$ cat config.mk
export PLATFORM = asap7
export DESIGN_NAME = spi_master_ctrl
export DESIGN_NICKNAME = d
export VERILOG_FILES = /design/src/rtl/spi_pkg.sv /design/src/rtl/spi_shift_reg.sv /design/src/rtl/spi_master_ctrl.sv
export SDC_FILE = /design/constraint.sdc
export NUM_CORES = 1
export LEC_CHECK = 0
export ABC_AREA = 1
export BUFFER_PORTS_ARGS = -buffer_cell BUFx4_ASAP7_75t_R
export CORE_UTILIZATION = 58
export CORNER = BC
export DETAILED_ROUTE_END_ITERATION = 8
export GPL_TIMING_DRIVEN = 0
export MAX_ROUTING_LAYER = M5
export PLACE_DENSITY = 0.79
export SYNTH_ARGS = -nofsm -noshare
export SYNTH_HDL_FRONTEND = slang
export SYNTH_SLANG_ARGS = --single-unit
$ cat constraint.sdc
# times in ps, capacitances in fF
create_clock -name clk -period 220 [get_ports clk]
set_input_delay 11 -clock clk [delete_from_list [all_inputs] [get_ports clk]]
set_output_delay 11 -clock clk [all_outputs]
set_load 1 [all_outputs]
$ cat src/rtl/spi_pkg.sv
// spi_pkg: shared FSM states, command codes and frame constants for the SPI master
package spi_pkg;
   typedef enum logic [2:0] {ST_IDLE, ST_LEAD, ST_SHIFT, ST_TURN, ST_RECV, ST_GAP} state_t;
   localparam logic [1:0] CMD_WR_ADDR = 2'b00;
   localparam logic [1:0] CMD_WR_DATA = 2'b01;
   localparam logic [1:0] CMD_RD_ADDR = 2'b10;
   localparam logic [1:0] CMD_RD_DATA = 2'b11;
   localparam int FRAME_BITS = 11;
   localparam int RX_BITS = 8;
   function automatic int max4(input int a, input int b, input int c, input int d);
      int ab, cd;
      ab = (a > b) ? a : b;
      cd = (c > d) ? c : d;
      return (ab > cd) ? ab : cd;
   endfunction
endpackage

$ cat src/rtl/spi_shift_reg.sv
// spi_shift_reg: transmit word shifter and receive byte shifter
// Ports: i_load latches i_word, i_shift moves tx left (o_tx_msb is the bit on the wire),
// i_capture shifts i_miso into rx; o_rx_nxt is the byte as it will look after this capture.
module spi_shift_reg
   import spi_pkg::*;
(
   input  logic                  clk,
   input  logic                  rst,
   input  logic                  i_load,
   input  logic                  i_shift,
   input  logic                  i_capture,
   input  logic [FRAME_BITS-2:0] i_word,
   input  logic                  i_miso,
   output logic                  o_tx_msb,
   output logic [RX_BITS-1:0]    o_rx_nxt
);
   logic [FRAME_BITS-2:0] r_tx;
   logic [RX_BITS-2:0]    r_rx;
   always_ff @(posedge clk or posedge rst)
      if (rst) begin
         r_tx <= '0;
         r_rx <= '0;
      end else begin
         if (i_load) r_tx <= i_word;
         else if (i_shift) r_tx <= {r_tx[FRAME_BITS-3:0], 1'b0};
         if (i_capture) r_rx <= o_rx_nxt[RX_BITS-2:0];
      end
   assign o_tx_msb = r_tx[FRAME_BITS-2];
   assign o_rx_nxt = {r_rx, i_miso};
endmodule

$ cat src/rtl/spi_master_ctrl.sv
// spi_master_ctrl: SPI frame controller (lead, 11-slot command/payload, optional turnaround + 8-bit read, gap)
// Ports: start/cmd/payload request a frame; busy, done, rd_data/rd_valid report it;
// SS_n/MOSI/MISO are the SPI wires. Reset is asynchronous, active high.
module spi_master_ctrl
   import spi_pkg::*;
#(
   parameter int LEAD_CYC = 1,
   parameter int TURN_CYC = 2,
   parameter int GAP_CYC  = 2
)(
   input  logic       clk,
   input  logic       rst,
   input  logic       start,
   input  logic [1:0] cmd,
   input  logic [7:0] payload,
   output logic       busy,
   output logic       done,
   output logic [7:0] rd_data,
   output logic       rd_valid,
   output logic       SS_n,
   output logic       MOSI,
   input  logic       MISO
);
   localparam int CW = $clog2(max4(FRAME_BITS, LEAD_CYC, TURN_CYC, GAP_CYC) + 1);
   // zero-length phases are skipped by jumping straight past them
   localparam state_t ST_FIRST = (LEAD_CYC > 0) ? ST_LEAD : ST_SHIFT;
   localparam state_t ST_TAIL  = (GAP_CYC > 0) ? ST_GAP : ST_IDLE;
   localparam state_t ST_RXGO  = (TURN_CYC > 0) ? ST_TURN : ST_RECV;
   state_t         r_state, w_nxt;
   logic [CW-1:0]  r_cnt;
   logic [1:0]     r_cmd;
   logic [7:0]     r_rd_data;
   logic           w_last, w_load, w_done, w_rd, w_tx_msb;
   logic [7:0]     w_rx_nxt;
   assign w_rd = r_cmd == CMD_RD_DATA;
   assign w_last = (r_state == ST_LEAD  && r_cnt == CW'(LEAD_CYC - 1))   ||
                   (r_state == ST_SHIFT && r_cnt == CW'(FRAME_BITS - 1)) ||
                   (r_state == ST_TURN  && r_cnt == CW'(TURN_CYC - 1))   ||
                   (r_state == ST_RECV  && r_cnt == CW'(RX_BITS - 1))    ||
                   (r_state == ST_GAP   && r_cnt == CW'(GAP_CYC - 1));
   // done is the last cycle of the frame, so a start seen here chains the next frame with no idle cycle
   always_comb begin
      w_nxt = r_state;
      if (w_last)
         case (r_state)
            ST_LEAD:  w_nxt = ST_SHIFT;
            ST_SHIFT: w_nxt = w_rd ? ST_RXGO : ST_TAIL;
            ST_TURN:  w_nxt = ST_RECV;
            ST_RECV:  w_nxt = ST_TAIL;
            default:  w_nxt = ST_IDLE;
         endcase
      w_done = r_state != ST_IDLE && w_nxt == ST_IDLE;
      w_load = start && (r_state == ST_IDLE || w_done);
      if (w_load) w_nxt = ST_FIRST;
   end
   always_ff @(posedge clk or posedge rst)
      if (rst) begin
         r_state   <= ST_IDLE;
         r_cnt     <= '0;
         r_cmd     <= '0;
         r_rd_data <= '0;
      end else begin
         r_state <= w_nxt;
         r_cnt   <= (r_state == ST_IDLE || w_nxt != r_state || w_load) ? '0 : r_cnt + 1'b1;
         if (w_load) r_cmd <= cmd;
         if (r_state == ST_RECV && w_last) r_rd_data <= w_rx_nxt;
      end
   // slot 0 repeats word[9], so shifting starts only after slot 1
   spi_shift_reg u_sr (
      .clk       (clk),
      .rst       (rst),
      .i_load    (w_load),
      .i_shift   (r_state == ST_SHIFT && r_cnt != '0),
      .i_capture (r_state == ST_RECV),
      .i_word    ({cmd, payload}),
      .i_miso    (MISO),
      .o_tx_msb  (w_tx_msb),
      .o_rx_nxt  (w_rx_nxt)
   );
   assign busy     = r_state != ST_IDLE;
   assign done     = w_done;
   assign rd_valid = w_done && w_rd;
   assign rd_data  = r_rd_data;
   assign SS_n     = r_state == ST_IDLE || r_state == ST_GAP;
   assign MOSI     = r_state == ST_SHIFT && w_tx_msb;
endmodule

==> results_dict.tcl, run 1 <==
set metrics [dict create \
    status "completed" \
    synth_cell_types 26 \
    start_util_pct 59.59 \
    die_w_microns 9.169 \
    p_clk_share_pct 10.2 \
    ys_seq_elements 34 \
    p_leak_nw 19.36 \
    min_period_over_period_pct 95.47 \
    avgRoutedWirePerCell_microns 1.329 \
    diodes 0 \
    multi_input_area_sq_um 14.33 \
    setup_slack_ps 9.968 \
    rows 26 \
    fmax_mhz 4761 \
    yosysWarnings 1 \
    layout.nets 320 \
    hold_slack_ps 6.096 \
    irDropWorstVdd_mv 5.862 \
    synth.avg_cell_area_sq_um 0.1374 \
    fp.dieH_microns 9.169 \
    area_growth_pct 27.14 \
    cts-root-buf "BUFx2" \
    p_per_area_nw_per_um2 32970 \
    seqPwrFrac_pct 31.6 \
    p_switching_uw 559.6 \
    finalHoldViolCount 0 \
    ys_seq_area_share_pct 43.23 \
    cts_htree_levels 2 \
    worstPathMaxFanout 8 \
    track_usage_pct 9.620 \
    grt_start_max_net_pins 35 \
    cts_buffers 5 \
    drt_wl_total_microns 477 \
    max_slew_margin_pct 35.51 \
    switching_share_pct 44.78 \
    worstSetupPathType "reg2reg" \
    grt_remaining_overflow 0 \
    final_cells 359 \
    num_io_pins 27 \
    vias_per_cell 5.482 \
    total_power_mw 1.250 \
    insertion_delay_ps 39 \
    rsz0062_at_grt "false" \
    cts_sinks 34 \
    final_area_sq_um 37.91 \
    final.setup_skew_ps 3.809 \
    vias 1968 \
    drt-pass1-iter-count 4 \
    fin_crit_ps 210.0 \
    final_util_pct 75.76 \
    slew_viol_final 0 \
    cts.clk_slew.worst_paths_ps 27 \
    clock_path_buffers 2 \
    netlist_instances 217 \
    drv_cap 0 \
    grt_pass1_vias 1812 \
    fillers 272 \
    coreArea_sq_um 50.04 \
    required_ps 246 \
    ant_nets 0 \
    port_buffers 26 \
    grt_pass1_wl_microns 801 \
    dpl_cell_area_sq_um 35.43 \
    crit_path_end_kind "flip-flop" \
    first_iter_violations 20 \
    min_path_type "in2reg" \
    regArea_sq_um 12.89 \
    cts_tree "built" \
    cp-start-kind "flip-flop" \
    dp_cells 328 \
    p_int_uw 690.1 \
    pwr-share-comb_pct 58.2 \
    final.setup.tns_ps 0 \
    dieArea_sq_um 84.07 \
    dp_slack_ps 9.104 \
    setup_viol 0 \
    gp_congestion 0.5581 \
    cp_data_arrival_time_ps 236 \
    tightest_slew_ps 206.4 \
    drc 0 \
    cts-resized-gates 0 \
    drive_gt1_share_pct 30.62 \
    dp_hpwl_microns 348.5 \
    syn_area_sq_um 29.82 \
]
-- cell families after synthesis --
kind of cell	share of synthesized area (%)
AOI/OAI and AO/OA	15.89
DFF	43.23
xor gates and xnor gates	1.076
and+or+nand+nor	31.10
other	0.1467
buffers and inverters	8.557
-- cell usage in the layout, fill, tap and decap left out, types with 3 or more instances in the layout --
cell,Yosys,layout
NOR3x1,8,8
TIEHIx1,1,34
AOI21x1,10,10
OA21x2,9,9
BUFx3,3,6
BUFx2,1,24
OR2x2,3,3
BUFx6f,1,3
NOR2x1,34,34
INVx1,30,30
NOR2x2,3,3
INVx2,3,3
AND3x1,4,4
OAI21x1,8,8
DFFASRHQNx1,34,34
BUFx4,0,26
NAND2x2,4,4
NAND2x1,33,33
AO21x1,14,14
-- Yosys cell counts --
cell type / number / share of area [%]
INVx5: 2 / 0.68
OA21x2: 9 / 3.1
BUFx2: 1 / 0.24
BUFx4f: 1 / 0.39
AND2x2: 2 / 0.59
NAND2x1: 33 / 9.7
BUFx12f: 1 / 0.88
DFFASRHQNx1: 34 / 43
XOR2x2: 2 / 1.1
NOR2x2: 3 / 1.5
AND3x1: 4 / 1.2
NAND3x1: 2 / 1.1
NOR2x1: 34 / 10
OR2x2: 3 / 0.88
OAI22x1: 2 / 0.98
TIEHIx1: 1 / 0.15
NAND2x2: 4 / 2.0
AO21x1: 14 / 4.1
BUFx6f: 1 / 0.49
INVx1: 30 / 4.4
AOI21x1: 10 / 3.9
AO21x2: 2 / 0.68
NOR3x1: 8 / 4.3
BUFx3: 3 / 0.88
INVx2: 3 / 0.59
OAI21x1: 8 / 3.1
-- final timing paths --
kind,startpoint,to,slack (ps),cells past startpoint
worst max-delay path,r_state[1],u_sr.r_tx[8],10,7
worst min-delay path,cmd[1],u_sr.r_tx[9],6,5
worst max register to register,r_state[1],u_sr.r_tx[8],10,7
worst min register to register,u_sr.r_tx[0],u_sr.r_tx[0],37,1
max in group asynchronous,rst,rd_data[2],163,2
min in group asynchronous,rst,rd_data[5],29,2
-- registers in the layout (all words and copies together) (netlist names) --
register	cells
u_sr.r_tx	10
rd_data	8
u_sr.r_rx	7
r_cnt	4
r_state	3
r_cmd	2
-- worst max-delay path, cell delays in order, from the launching register on --
cell	delay (ps)
DFFASRHQNx1	55
INVx2	19
NAND2x1	18
NOR2x1	18
NAND2x2	24
OAI21x1	26
OR2x2	24
NAND2x1	9
-- layer usage --
metal	vias up	global-route usage (%)	wire (microns)	part of all wire, %
M1	812	-	-	-
M2	1050	16.90	186	39
M3	87	14.24	239	50
M4	19	2.490	37	7.8
M5	0	2.553	14	2.9
M6	0	-	0	0
M7	-	-	0	0
-- cell type report --
| cell class | instances | share of cell area [%] |
|---|---|---|
| tie | 34 | 3.923 |
| sequential | 34 | 34.00 |
| tap | 52 | 4.000 |
| buffer | 7 | 2.269 |
| multi-input combinational | 140 | 37.81 |
| timing repair buffer | 49 | 11.92 |
| clock inverter | 3 | 0.6538 |
| inverter | 35 | 4.462 |
| clock buffer | 5 | 0.9615 |
-- repair_timing --
action | 4_1_cts | 5_1_grt
hold buffers | 18 | 0
setup endpoints to repair | 0 | 4
endpoints found under the hold margin | 12 | 0
setup buffers | 0 | 5
-- power groups by stage --
stage	Clock, mW	Combinational, mW	Sequential [mW]
after floorplan	0	0.601	0.402
after global placement	0	0.673	0.408
after detailed placement	0	0.676	0.410
after CTS	0.129	0.685	0.403
after global routing	0.136	0.760	0.400
final	0.128	0.727	0.395
Power figures use the tool's default switching activity.
==> run 2, diff against run 1 <==
--- a/config.mk
+++ b/config.mk
@@ -5,14 +5,14 @@
 export SDC_FILE = /design/constraint.sdc
 export NUM_CORES = 1
 export LEC_CHECK = 0
-export ABC_AREA = 1
 export BUFFER_PORTS_ARGS = -buffer_cell BUFx4_ASAP7_75t_R
-export CORE_UTILIZATION = 58
+export CORE_UTILIZATION = 52
 export CORNER = BC
+export CTS_CLUSTER_SIZE = 24
 export DETAILED_ROUTE_END_ITERATION = 8
 export GPL_TIMING_DRIVEN = 0
 export MAX_ROUTING_LAYER = M5
-export PLACE_DENSITY = 0.79
+export PLACE_DENSITY = 0.75
 export SYNTH_ARGS = -nofsm -noshare
 export SYNTH_HDL_FRONTEND = slang
 export SYNTH_SLANG_ARGS = --single-unit
==> constraint.sdc (replaced) <==
# times in ps, capacitances in fF
create_clock -name clk -period 170 [get_ports clk]
set_input_delay 8.5 -clock clk [delete_from_list [all_inputs] [get_ports clk]]
set_output_delay 8.5 -clock clk [all_outputs]
set_load 1 [all_outputs]
==> results_dict.tcl, run 2 <==
set metrics [dict create \
    status "complete, but fails checks" \
    violations "setup timing" \
    dieArea_sq_um 83.92 \
    synth_top_area_share_pct 48.33 \
    final_area_sq_um 38.04 \
    yosysWarnings 1 \
    dp_hpwl_microns 298.2 \
    worstSetupPathType "reg2out" \
    final_cells 345 \
    start_util_pct 53.29 \
    critPathBufInv 2 \
    synth_ff_type "DFFASRHQNx1" \
    p_per_area_nw_per_um2 48290 \
    final_util_pct 76.02 \
    coreArea_sq_um 50.04 \
    grt_start_max_net_pins 35 \
    crit_family "simple AND/OR/NAND/NOR gates" \
    min_path_type "in2reg" \
    fmax_mhz 5089 \
    finalHoldViolCount 0 \
    layout.nets 306 \
    area_growth_pct 42.65 \
    track_usage_pct 9.508 \
    avgRoutedWirePerCell_microns 1.394 \
    drt-pass1-iter-count 3 \
    rows 26 \
    slowest_stage "DFFASRHQNx1" \
    synth_top_area_cell "DFFASRHQNx1" \
    grt_remaining_overflow 0 \
    dp_slack_ps -25.58 \
    insertion_delay_ps 39 \
    tightest_slew_ps 208.2 \
    setup_slack_ps -26.49 \
    rsz0062_at_grt "true" \
    crit_path_cell_trace "AND3x1 -> AND4x1 -> BUFx6f -> AND3x1 -> BUFx4f" \
    top_register "u_sr.r_tx" \
    synthArstFlopShare_pct 100.0 \
    netlist_instances 180 \
    slowest_delay_ps 54 \
    cts_tree "built" \
    setup_viol 31 \
    ant_nets 0 \
    cts_htree_levels 2 \
    synth_most_common_cell "DFFASRHQNx1" \
    fin_crit_ps 196.5 \
    gp_congestion 0.5244 \
    cts_sinks 34 \
    final.setup_skew_ps 3.762 \
    drt_wl_total_microns 481 \
    dpl_cell_area_sq_um 32.44 \
    irDropWorstVdd_mv 8.934 \
    synth.avg_cell_area_sq_um 0.1482 \
    diodes 0 \
    cp_data_arrival_time_ps 188 \
    cp-start-kind "flip-flop" \
    vias 1960 \
    synth.area.top_cells "DFFASRHQNx1 48%, OA21x2 7.3%, NAND2x1 6.2%" \
    min_period_over_period_pct 115.6 \
    ys_seq_area_share_pct 48.33 \
    vias_per_cell 5.681 \
    dp_cells 291 \
    grt_pass1_vias 1809 \
    cts_buffers 5 \
    cts-root-buf "BUFx2" \
    fp.dieH_microns 9.161 \
    cts.clk_slew.worst_paths_ps 26 \
    ys_seq_elements 34 \
    port_buffers 26 \
    largest_reg_flops 10 \
    crit_path_end_kind "output port" \
    p_leak_nw 22.44 \
    die_w_microns 9.161 \
    total_power_mw 1.837 \
    drc 0 \
    slew_viol_final 0 \
    drv_cap 0 \
    synth_cell_types 27 \
    path_common_cell "AND3x1" \
    grt_pass1_wl_microns 799 \
    final_cell_mix "34 x DFFASRHQNx1, 34 x TIEHIx1, 26 x INVx1, 26 x BUFx2, 22 x BUFx4" \
    synthTopCellsByCount "34 x DFFASRHQNx1, 29 x INVx1, 19 x NAND2x1, 19 x OA21x2, 9 x AND3x1" \
    drive_gt1_share_pct 50.51 \
    worstPathMaxFanout 6 \
    num_io_pins 27 \
    syn_area_sq_um 26.67 \
    first_iter_violations 23 \
    required_ps 162 \
    clock_path_buffers 2 \
    max_slew_margin_pct 34.94 \
]
==> run 2: cell types whose count changed after synthesis, moves of 4 or more <==
cell     delta
AND2x2      +5
AND3x1      +5
AND4x1      +4
AO21x1     -10
BUFx6f      +7
NAND2x1    -14
NAND2x2     -4
NOR2x1     -33
NOR3x1      -6
OA211x2     +8
OA21x2     +10
==> run 2: cell type report <==
type | count | area, sq um
flip-flops and latches | 34 | 12.89
fillers | 255 | 12.00
multi-input cells | 105 | 11.47
repair buffers | 74 | 7.450
well taps | 52 | 1.516
tie cells | 34 | 1.487
inverters | 29 | 1.356
plain buffers | 9 | 1.254
clock buffers | 5 | 0.3645
clock inverters | 3 | 0.2479
==> run 2: cell families after synthesis <==
group | share of synthesized area, %
simple gates | 21.00
compound gates | 19.25
buf+inv | 10.06
flops | 48.33
xor+xnor | 1.203
other cells | 0.1640
==> run 2: through the flow <==
| stage | hold WS [ps] | TNS, ps |
|---|---|---|
| after floorplan | 10.80 | -243.5 |
| final | 8.567 | -462.2 |
| after CTS | 7.159 | -475.6 |
| after global routing | 6.172 | -583.0 |
| after global placement | 27.93 | -441.4 |
| after detailed placement | 28.13 | -469.2 |
==> run 2: repair_timing <==
item	in CTS	in global routing
cloned	2	0
pin swaps	7	13
setup endpoints to repair	30	33
hold buffers	21	0
endpoints found under the hold margin	13	0
gates resized for setup	13	18
setup buffers	16	10
==> run 2: path summary, 6_finish.rpt <==
path | from | end | slack (ps) | cells after the start
max | r_cnt[3] | rd_valid | -26 | 5
min | payload[7] | u_sr.r_tx[7] | 9 | 4
max reg2reg | r_cnt[3] | u_sr.r_tx[3] | -22 | 7
min reg2reg | u_sr.r_rx[6] | u_sr.r_rx[6] | 41 | 1
max in group asynchronous | rst | r_cnt[1] | 113 | 2
min in group asynchronous | rst | u_sr.r_tx[2] | 23 | 2
==> run 2: tightest hold or removal path, delay by kind of cell <==
kind                   cells  cell delay [ps]
AO/OA/AOI/OAI              1               14
buffers and inverters      3               40
==> run 2: layer usage <==
metal / routed length [microns] / global-route usage (%) / vias up
M1: - / - / 776
M4: 40 / 2.155 / 16
M3: 240 / 13.94 / 108
M2: 188 / 17.37 / 1060
M6: 0 / - / 0
M5: 11 / 2.252 / 0
M7: 0 / - / -
==> run 2: power breakdown <==
group          total [mW]  internal (mW)  switching, mW  leakage (nW)
Sequential          0.596          0.495          0.101          3.95
Clock               0.165         0.0514          0.114         0.397
Combinational        1.08          0.635          0.441          18.1
Total                1.84           1.18          0.656          22.4
==> run 3, diff against run 2 <==
--- a/config.mk
+++ b/config.mk
@@ -8,6 +8,7 @@
 export BUFFER_PORTS_ARGS = -buffer_cell BUFx4_ASAP7_75t_R
 export CORE_UTILIZATION = 52
 export CORNER = BC
+export CTS_BUF_LIST = BUFx16f_ASAP7_75t_R
 export CTS_CLUSTER_SIZE = 24
 export DETAILED_ROUTE_END_ITERATION = 8
 export GPL_TIMING_DRIVEN = 0
==> results_dict.tcl, run 3 (synthesized netlist as in run 2, its figures left out) <==
set metrics [dict create \
    grtUsagem4_pct 1.916 \
    worstPathMaxFanout 6 \
    drt_wl_total_microns 476 \
    cts-root-buf "BUFx16f" \
    path_common_cell "BUFx6f" \
    final_area_sq_um 37.88 \
    min_period_over_period_pct 112.8 \
    rows 26 \
    dpl_cell_area_sq_um 32.44 \
    seqPwrFrac_pct 29.9 \
    crit_family "compound AO/OA/AOI/OAI gates" \
    fillers 254 \
    dp_cells 291 \
    irDropWorstVdd_mv 11.69 \
    fp.dieH_microns 9.161 \
    final.setup_skew_ps 1.769 \
    use_m3_pct 13.98 \
    die_w_microns 9.161 \
    cts_sinks 34 \
    grt_remaining_overflow 0 \
    status "complete, but fails checks" \
    avgRoutedWirePerCell_microns 1.447 \
    grt_start_max_net_pins 35 \
    area_growth_pct 42.04 \
    drv_cap 0 \
    top_register "u_sr.r_tx" \
    grt_pass1_wl_microns 791 \
    p_leak_nw 22.76 \
    hold_slack_ps 6.170 \
    slowest_delay_ps 49 \
    first_iter_violations 33 \
    coreArea_sq_um 50.04 \
    fmax_mhz 5215 \
    setup_viol 28 \
    p_clk_share_pct 20.8 \
    finalHoldViolCount 0 \
    rsz0062_at_grt "true" \
    required_ps 197 \
    slew_viol_final 0 \
    drt-pass1-iter-count 3 \
    cts_tree "built" \
    min_path_type "in2reg" \
    dieArea_sq_um 83.92 \
    port_buffers 26 \
    num_io_pins 27 \
    total_power_mw 2.036 \
    cts_buffers 5 \
    max_slew_margin_pct 35.10 \
    crit_path_cell_trace "AND3x1 -> AND4x1 -> BUFx6f -> OAI21x1 -> BUFx6f -> OA211x2 -> AO21x2" \
    start_util_pct 53.29 \
    switching_share_pct 33.22 \
    final_util_pct 75.70 \
    p_per_area_nw_per_um2 53750 \
    slowest_stage "DFFASRHQNx1" \
    setup_slack_ps -21.75 \
    clock_path_buffers 2 \
    cts_htree_levels 2 \
    p_switching_uw 676.5 \
    worstSetupPathType "reg2reg" \
    violations "setup timing" \
    drc 0 \
    vias_per_cell 5.736 \
    tightest_slew_ps 207.7 \
    layout.nets 290 \
    crit_path_end_kind "flip-flop" \
    cp_data_arrival_time_ps 219 \
    track_usage_pct 9.485 \
    critPathBufInv 2 \
    dp_slack_ps -25.58 \
    fin_crit_ps 191.8 \
    m2_usage_pct 17.19 \
    p_int_mw 1.360 \
    cts.clk_slew.worst_paths_ps 9 \
    largest_reg_flops 10 \
    insertion_delay_ps 31 \
    diodes 0 \
    dp_hpwl_microns 298.2 \
    ant_nets 0 \
    final.setup.tns_ps -339.2 \
    gp_congestion 0.5244 \
    pwr-share-comb_pct 49.4 \
    grt_pass1_vias 1766 \
    vias 1887 \
    cp-start-kind "flip-flop" \
    final_cell_mix "34 x DFFASRHQNx1, 34 x TIEHIx1, 25 x INVx1, 25 x BUFx4, 19 x OA21x2" \
    drive_gt1_share_pct 48.74 \
    final_cells 329 \
    grt_busiest_layer "M2" \
]
run 3: routing by layer:
metal,wire [microns],up-vias
M4,33,13
M7,0,-
M2,189,1041
M1,-,744
M3,241,89
M5,12,0
M6,0,0
run 3: final timing paths:
kind                       slack [ps]            to  cells after the start          from
setup reg to reg                  -22  u_sr.r_tx[1]                      7      r_cnt[2]
min in group asynchronous          35  u_sr.r_tx[2]                      2           rst
setup / recovery                  -22  u_sr.r_tx[1]                      7      r_cnt[2]
max in group asynchronous         103      r_cnt[3]                      2           rst
hold / removal                      6  u_sr.r_tx[6]                      3    payload[6]
hold reg to reg                    43  u_sr.r_rx[1]                      1  u_sr.r_rx[1]
run 3: area by class of cell:
type | count | area, sq um | share of cell area [%]
Clock inverter | 3 | 0.2479 | 0.6544
Tap cell | 52 | 1.516 | 4.003
Inverter | 29 | 1.429 | 3.772
Tie cell | 34 | 1.487 | 3.926
Sequential cell | 34 | 12.89 | 34.03
Multi-Input combinational cell | 105 | 11.53 | 30.45
Buffer | 9 | 1.254 | 3.310
Timing Repair Buffer | 58 | 5.919 | 15.63
Clock buffer | 5 | 1.604 | 4.234
run 3: timing repair:
action,4_1_cts,5_1_grt
pin swaps,13,10
hold buffers,9,0
endpoints found under the setup margin,28,29
gates resized for setup,19,10
setup buffers,14,6
hold endpoints to repair,9,0
cloned,3,0
run 3: worst reg2reg max path, stage by stage (launching register included):
cell and delay, ps:
DFFASRHQNx1 49, AND3x1 25, AND4x1 24, BUFx6f 16, OAI21x1 13, BUFx6f 17, OA211x2 25, AO21x2 18
run 3: power by group through the flow:
stage                     clock [mW]  sequential, mW  combinational (mW)
after global placement             0           0.605               0.838
after detailed placement           0           0.606               0.843
final                          0.423           0.609                1.01
after CTS                      0.424           0.601               0.978
after floorplan                    0           0.596               0.723
after global routing           0.431           0.617                1.05
